<file path="config.mk">
export PLATFORM = ihp-sg13g2
export DESIGN_NAME = alarm_buzzer_sequencer
export DESIGN_NICKNAME = d
export VERILOG_FILES = /design/src/rtl/alarm_buzzer_sequencer.sv
export SDC_FILE = /design/constraint.sdc
export NUM_CORES = 1
export LEC_CHECK = 0
export BUFFER_PORTS_ARGS = -buffer_cell sg13g2_buf_2
export CORE_MARGIN = 25
export CORE_UTILIZATION = 30
export DETAILED_ROUTE_END_ITERATION = 10
export SLEW_MARGIN = 15
export SYNTH_ARGS = -nofsm -noshare
export SYNTH_HDL_FRONTEND = slang
export SYNTH_SLANG_ARGS = --single-unit
</file>
<file path="constraint.sdc">
create_clock -name clk -period 1.66 [get_ports clk]
set_clock_uncertainty 0.05 [all_clocks]
set_input_delay 0.332 -clock clk [delete_from_list [all_inputs] [get_ports clk]]
set_output_delay 0.332 -clock clk [all_outputs]
set_load 0.01 [all_outputs]
</file>
<file path="src/rtl/alarm_buzzer_sequencer.sv">
// Alarm buzzer sequencer: gated square-wave beep cadence with timeout, cancel and re-trigger lockout.
// Optional snooze support is built when the macro ALARM_SNOOZE_EN is defined.
module alarm_buzzer_sequencer #(
   parameter int unsigned TONE_HALF     = 5000,
   parameter int unsigned BEEP_ON_CYC   = 15_750_000,
   parameter int unsigned BEEP_OFF_CYC  = 15_750_000,
   parameter int unsigned TIMEOUT_BEEPS = 120,
   parameter int unsigned SNOOZE_CYC    = 32'd283_500_000
) (
   input  logic       clk,
   input  logic       reset,
   input  logic       alarm_trig,
   input  logic       alarm_cancel,
   input  logic       snooze_pulse,
   output logic       buzzer_out,
   output logic       ringing,
   output logic       snoozing,
   output logic [2:0] state_o
);

   localparam int unsigned PH_MAX = (BEEP_ON_CYC > BEEP_OFF_CYC) ? BEEP_ON_CYC : BEEP_OFF_CYC;
   localparam int unsigned PW = $clog2(PH_MAX + 1);
   localparam int unsigned TW = $clog2(TONE_HALF + 1);
   localparam int unsigned BW = $clog2(TIMEOUT_BEEPS + 1);

   localparam logic [PW-1:0] ON_LAST   = PW'(BEEP_ON_CYC - 1);
   localparam logic [PW-1:0] OFF_LAST  = PW'(BEEP_OFF_CYC - 1);
   localparam logic [TW-1:0] TONE_LAST = TW'(TONE_HALF - 1);
   localparam logic [BW-1:0] BEEP_LAST = BW'(TIMEOUT_BEEPS - 1);

   typedef enum logic [2:0] {
      S_IDLE     = 3'd0,
      S_BEEP_ON  = 3'd1,
      S_BEEP_OFF = 3'd2,
      S_LOCKOUT  = 3'd3
`ifdef ALARM_SNOOZE_EN
      , S_SNOOZE = 3'd4
`endif
   } state_e;

   state_e        state_q, state_d;
   logic [PW-1:0] phase_q, phase_d;
   logic [TW-1:0] tcnt_q, tcnt_d;
   logic          tone_q, tone_d;
   logic [BW-1:0] beep_q, beep_d;
   logic          buzzer_q, ringing_q, snoozing_q;
   logic          beeping, active;

`ifdef ALARM_SNOOZE_EN
   localparam int unsigned SW = $clog2(SNOOZE_CYC + 1);
   localparam logic [SW-1:0] SNZ_LAST = SW'(SNOOZE_CYC - 1);
   logic [SW-1:0] snz_q, snz_d;
   assign active = beeping || (state_q == S_SNOOZE);
`else
   logic unused_snooze;
   assign unused_snooze = snooze_pulse;
   assign active = beeping;
`endif

   assign beeping = (state_q == S_BEEP_ON) || (state_q == S_BEEP_OFF);

   always_comb begin
      state_d = state_q;
      phase_d = phase_q;
      tcnt_d  = tcnt_q;
      tone_d  = tone_q;
      beep_d  = beep_q;
`ifdef ALARM_SNOOZE_EN
      snz_d   = snz_q;
`endif
      // Cancel outranks snooze; both only act while the alarm sequence is live.
      if (active && alarm_cancel) begin
         state_d = S_LOCKOUT;
         phase_d = '0;
         tcnt_d  = '0;
         tone_d  = 1'b0;
         beep_d  = '0;
`ifdef ALARM_SNOOZE_EN
         snz_d   = '0;
      end else if (beeping && snooze_pulse) begin
         state_d = S_SNOOZE;
         phase_d = '0;
         tcnt_d  = '0;
         tone_d  = 1'b0;
         snz_d   = '0;
`endif
      end else begin
         case (state_q)
            S_IDLE: begin
               phase_d = '0;
               tcnt_d  = '0;
               tone_d  = 1'b0;
               beep_d  = '0;
               if (alarm_trig) state_d = S_BEEP_ON;
            end
            S_BEEP_ON: begin
               if (tcnt_q == TONE_LAST) begin
                  tcnt_d = '0;
                  tone_d = ~tone_q;
               end else begin
                  tcnt_d = tcnt_q + TW'(1);
               end
               if (phase_q == ON_LAST) begin
                  state_d = S_BEEP_OFF;
                  phase_d = '0;
                  tcnt_d  = '0;
                  tone_d  = 1'b0;
               end else begin
                  phase_d = phase_q + PW'(1);
               end
            end
            S_BEEP_OFF: begin
               if (phase_q == OFF_LAST) begin
                  phase_d = '0;
                  if (beep_q == BEEP_LAST) begin
                     state_d = S_LOCKOUT;
                     beep_d  = '0;
                  end else begin
                     state_d = S_BEEP_ON;
                     beep_d  = beep_q + BW'(1);
                  end
               end else begin
                  phase_d = phase_q + PW'(1);
               end
            end
`ifdef ALARM_SNOOZE_EN
            S_SNOOZE: begin
               if (snz_q == SNZ_LAST) begin
                  state_d = S_BEEP_ON;
                  snz_d   = '0;
                  beep_d  = '0;
               end else begin
                  snz_d = snz_q + SW'(1);
               end
            end
`endif
            S_LOCKOUT: begin
               phase_d = '0;
               tcnt_d  = '0;
               tone_d  = 1'b0;
               beep_d  = '0;
               // The trigger flag stays high for the whole matching minute; wait for it to drop.
               if (!alarm_trig) state_d = S_IDLE;
            end
            default: state_d = S_IDLE;
         endcase
      end
   end

   always_ff @(posedge clk) begin
      if (reset) begin
         state_q    <= S_IDLE;
         phase_q    <= '0;
         tcnt_q     <= '0;
         tone_q     <= 1'b0;
         beep_q     <= '0;
         buzzer_q   <= 1'b0;
         ringing_q  <= 1'b0;
         snoozing_q <= 1'b0;
`ifdef ALARM_SNOOZE_EN
         snz_q      <= '0;
`endif
      end else begin
         state_q    <= state_d;
         phase_q    <= phase_d;
         tcnt_q     <= tcnt_d;
         tone_q     <= tone_d;
         beep_q     <= beep_d;
         buzzer_q   <= (state_d == S_BEEP_ON) && tone_d;
         ringing_q  <= (state_d == S_BEEP_ON) || (state_d == S_BEEP_OFF);
`ifdef ALARM_SNOOZE_EN
         snz_q      <= snz_d;
         snoozing_q <= (state_d == S_SNOOZE);
`else
         snoozing_q <= 1'b0;
`endif
      end
   end

   assign buzzer_out = buzzer_q;
   assign ringing    = ringing_q;
   assign snoozing   = snoozing_q;
   assign state_o    = state_q;

endmodule
</file>
After elaboration in Yosys (flattened, before gate mapping) --
Cells that the tools add are included.
Word-level totals: flip-flop bits (word level) 50, input bits 5, output and inout bits 6
Cells by class: $add $sub $neg 3, equality and inequality tests 9, mux-type cells 19, bitwise operators 1, reduce and logical (&&, ||, !) cells 12
Operator list (number):
- $pmux 24 s2 | 1
- $mux 13 | 2
- $pmux 13 s2 | 1
- $add 24x1->24 const B | 1
- $eq 24x24->1 const B | 1
- $mux 24 | 1
- $mux 3 | 5
- $mux 7 | 2
- $pmux 7 s2 | 1
- $add 13x1->13 const B | 1
- $eq 13x13->1 const B | 1
- $pmux 3 s4 | 1
- $eq 3x2->1 const B | 3
- $add 7x1->7 const B | 1
- $eq 7x7->1 const B | 1
- $eq 3x1->1 const B | 2
- $reduce_bool 2->1 | 3
- $reduce_or 2->1 | 3
- $logic_not 3->1 | 1
- $mux 1 | 3
- $logic_and 1x1->1 | 2
- $logic_or 1x1->1 | 2
- $mux 2 | 1
- $ne 2x1->1 const B | 1
- other kinds (3) | 3

Logic depth before layout (Yosys ltp) --
depth after elaboration 7, depth in mapped cells 8, mapped depth without buffers 6

Least setup slack after synthesis --
OpenSTA, ideal clock, no wires.
path type register to register, start register phase_q[0], end register phase_q[19], library setup time 0.120 ns, arrival time 1.196 ns, required time 1.490 ns, setup slack 0.294 ns, cell stages (with the launch flop) 8, path buffers 1, cell sequence dfrbpq_1 nand4_1 nor4_2 and3_1 buf_8 nand4_1 xor2_1 nor2_2
On the way: word-level cells in the longest chain between the ends 3, elaborated cells on any way between the ends 4
RTL lines:
- start: declaration | line 42 | logic [PW-1:0] phase_q, phase_d;
- start signal: assignment | line 165 | phase_q <= phase_d;
- $add 24x1->24 / $eq 24x24->1 (equally long branches)
- $mux 24 (*) | line 103, 113
- $pmux 24 s2 (*) | line 88 | case (state_q)
Every way passes the cells marked *; elsewhere a longest branch is shown, timed or not. A chain may end at the register's enable or synchronous reset.

Worst setup path in the final report --
start register phase_q[20], end register beep_q[6]
On the way: word-level cells in the longest chain between the ends 3
RTL lines:
- $eq 24x24->1 | line 113 | if (phase_q == OFF_LAST) begin
- $ne 2x1->1 (no source line)
- $reduce_and 2->1 (no source line)
- end signal: assignment | line 168 | beep_q <= beep_d;
- end: declaration | line 45 | logic [BW-1:0] beep_q, beep_d;
Every way passes these cells.

==> impl_results.md <==
* Final cell count without fillers at 392
* Worst Setup End Kind: flop
* Clock Path Buffers at 2
* CP Data Arrival Time at 1.56 ns
* First-pass GRT wire length at 12.5 mm
* Post-CTS Hold Fix Bufs at 0
* Critical Path Start Type: flop
* GRT Total Usage at 0.0341
* Setup WS post-layout at 0.171 ns
* Fill cells at 1,042
* Largest net degree at the start of global routing at 9
* P&R area growth vs syn at 12.5%
* Final Core Density at 0.351
* Run status: finished clean
* Slew Viols, Final at 0
* Synth area leader: dfrbpq_1
* Tap Cells at 0
* Yosys top cell area share at 0.481
* Final nets at 392
* Share of layout cells above drive strength 1 at 0.0587
* Worst slack at placement at 0.174 ns
* P_leak at 661 nW
* Rows at 33
* Hold Fails Final Rpt at 0
* Placed cell count at 376
* Ranking of synthesized cells by area: dfrbpq_1 (48%), nor2_1 (6.7%), xor2_1 (5.8%)
* Pins over their fanout limit at 0
* Crit share post-route at 0.897
* Die Area at 0.0321 sq mm
* Synth warn at 1
* Post-synthesis cell type count at 33
* Avg WL per Cell at 19.3 microns
* CTS tree: built
* Drt total wl at 7.56 mm
* Setup TNS at 0 ns
* Total power at 2.21 mW
* CTS clk-pin slew, worst paths at 0.05 ns
* Vias per cell at 5.63
* Peak supply drop at 0.00776 V
* RSZ-0062 raised after global routing: false
* # DRC at 0
* Worst Tran Pin Value at 0.335 ns
* Initial Util at 0.312
* Die width at 179 microns
* Setup Buffers After CTS at 0
* WS Path Type: reg -> reg
* Initial antenna violation count at 0
* Vias at 2,206
* Drt first pass iters at 4
* Num ports at 11
* Synthesized area at 0.00500 sq mm
* Die height at 179 microns
* I/O Buffers at 7
* Starting DRT DRC Count at 100
* Root Buffer: buf_4
* Diode count at 0
* Slew margin rel. at 0.866
* Vias in the first global route at 2,176
* HP Class: in -> reg
* Flops & latches, synth at 49
* Total of max-cap violations at 0
* Critical Path RT at 1.73 ns
* GPL Wtd Cong at 0.479
* Ys flop type: dfrbpq_1
* Post-synthesis sequential area ratio at 0.481
* Min cycle time layout at 1.49 ns
* Overflow after GRT at 0
* Core ar. at 0.0160 sq mm
* Sink Count at 49
* Clock latency at the later pin of the worst-skew pair at 0.24 ns
* Synthesized area per cell at 16.2 sq um
* Synth cell count leaders: dfrbpq_1 (49), nor2_1 (46), nand2_1 (23)
* CP Max Fanout at 8
* PD cells at 394 mW/mm^2
* Deepest level of the CTS H-tree at 3
* Routed Antenna Nets at 0
* Number of setup violations in the final report at 0
* Count leader, synth: dfrbpq_1
* Cell count after synthesis at 308
* CTS buffer count at 9
* FMAX at 0.672 GHz
* PostCTS Resize Cnt at 0
* HPWL after DPL at 5.66 mm
==> routing by layer <==
metal,global-route usage,routed length [microns],up-vias
Metal5,0,0,-
Metal4,0,143,0
Metal3,0.0510,3070,35
Metal2,0.0898,4350,961
Metal1,-,-,1210
==> flip-flops by register name, summed over array words and instances, names as in the netlist <==
| register | count |
|---|---|
| beep_q | 7 |
| buzzer_out | 1 |
| phase_q | 24 |
| ringing | 1 |
| state_o | 2 |
| tcnt_q | 13 |
| tone_q | 1 |
==> through the flow <==
step                      hold slack, ns  instance area [sq um]
after global placement             0.255                   5450
after CTS                          0.169                   5620
after floorplan                    0.238                   5350
final                              0.186                   5620
after detailed placement           0.261                   5450
after global routing               0.158                   5620
==> worst paths after layout <==
path / startpoint / endpoint / slack [ns] / depth (start not counted)
min reg2reg: beep_q[5] / beep_q[5] / 0.27 / 2
max: phase_q[20] / beep_q[6] / 0.17 / 7
min: reset / ringing / 0.19 / 2
max reg2reg: phase_q[20] / beep_q[6] / 0.17 / 7
==> cells by family (layout without fill, tap and decap cells) <==
group                  after synthesis  count (layout)  synth area share
AND/OR/NAND/NOR                    167             167             0.307
flip-flops                          49              49             0.481
AO/OA/AOI/OAI                       39              39            0.0774
XOR/XNOR                            29              29            0.0843
buffers and inverters               20              55            0.0403
other                                2              51           0.00291
multiplexers                         2               2           0.00726
==> report_power, final <==
part / switching (mW) / total [mW] / internal, mW
Combinational: 0.0796 / 0.115 / 0.0354
Clock: 0.274 / 0.487 / 0.213
Sequential: 0.00674 / 1.61 / 1.60
Total: 0.360 / 2.21 / 1.85
==> layout make-up <==
type / count / area (sq um) / share of cell area
flip-flops and latches: 49 / 2400 / 0.427
clock inverters: 7 / 38.1 / 0.00678
clock buffers: 9 / 131 / 0.0233
multi-input cells: 237 / 2380 / 0.423
repair buffers: 31 / 256 / 0.0455
tie cells: 51 / 370 / 0.0659
inverters: 8 / 43.5 / 0.00775
==> placed cells by master (no fill, tap or decap), types with 15 or more instances in the layout <==
cell type / n
tiehi: 49
nand3_1: 17
nand2_1: 23
xor2_1: 20
a21oi_1: 20
inv_1: 15
dfrbpq_1: 49
buf_1: 22
nor2_1: 46
==> worst max-delay path: stages, from the launching register on <==
cell and delay (ns):
dfrbpq_1 0.22, nand4_1 0.21, nor4_2 0.18, and3_1 0.21, buf_8 0.11, nand4_1 0.19, o21ai_1 0.15, o21ai_1 0.07
(Power assumes the default switching activity.)
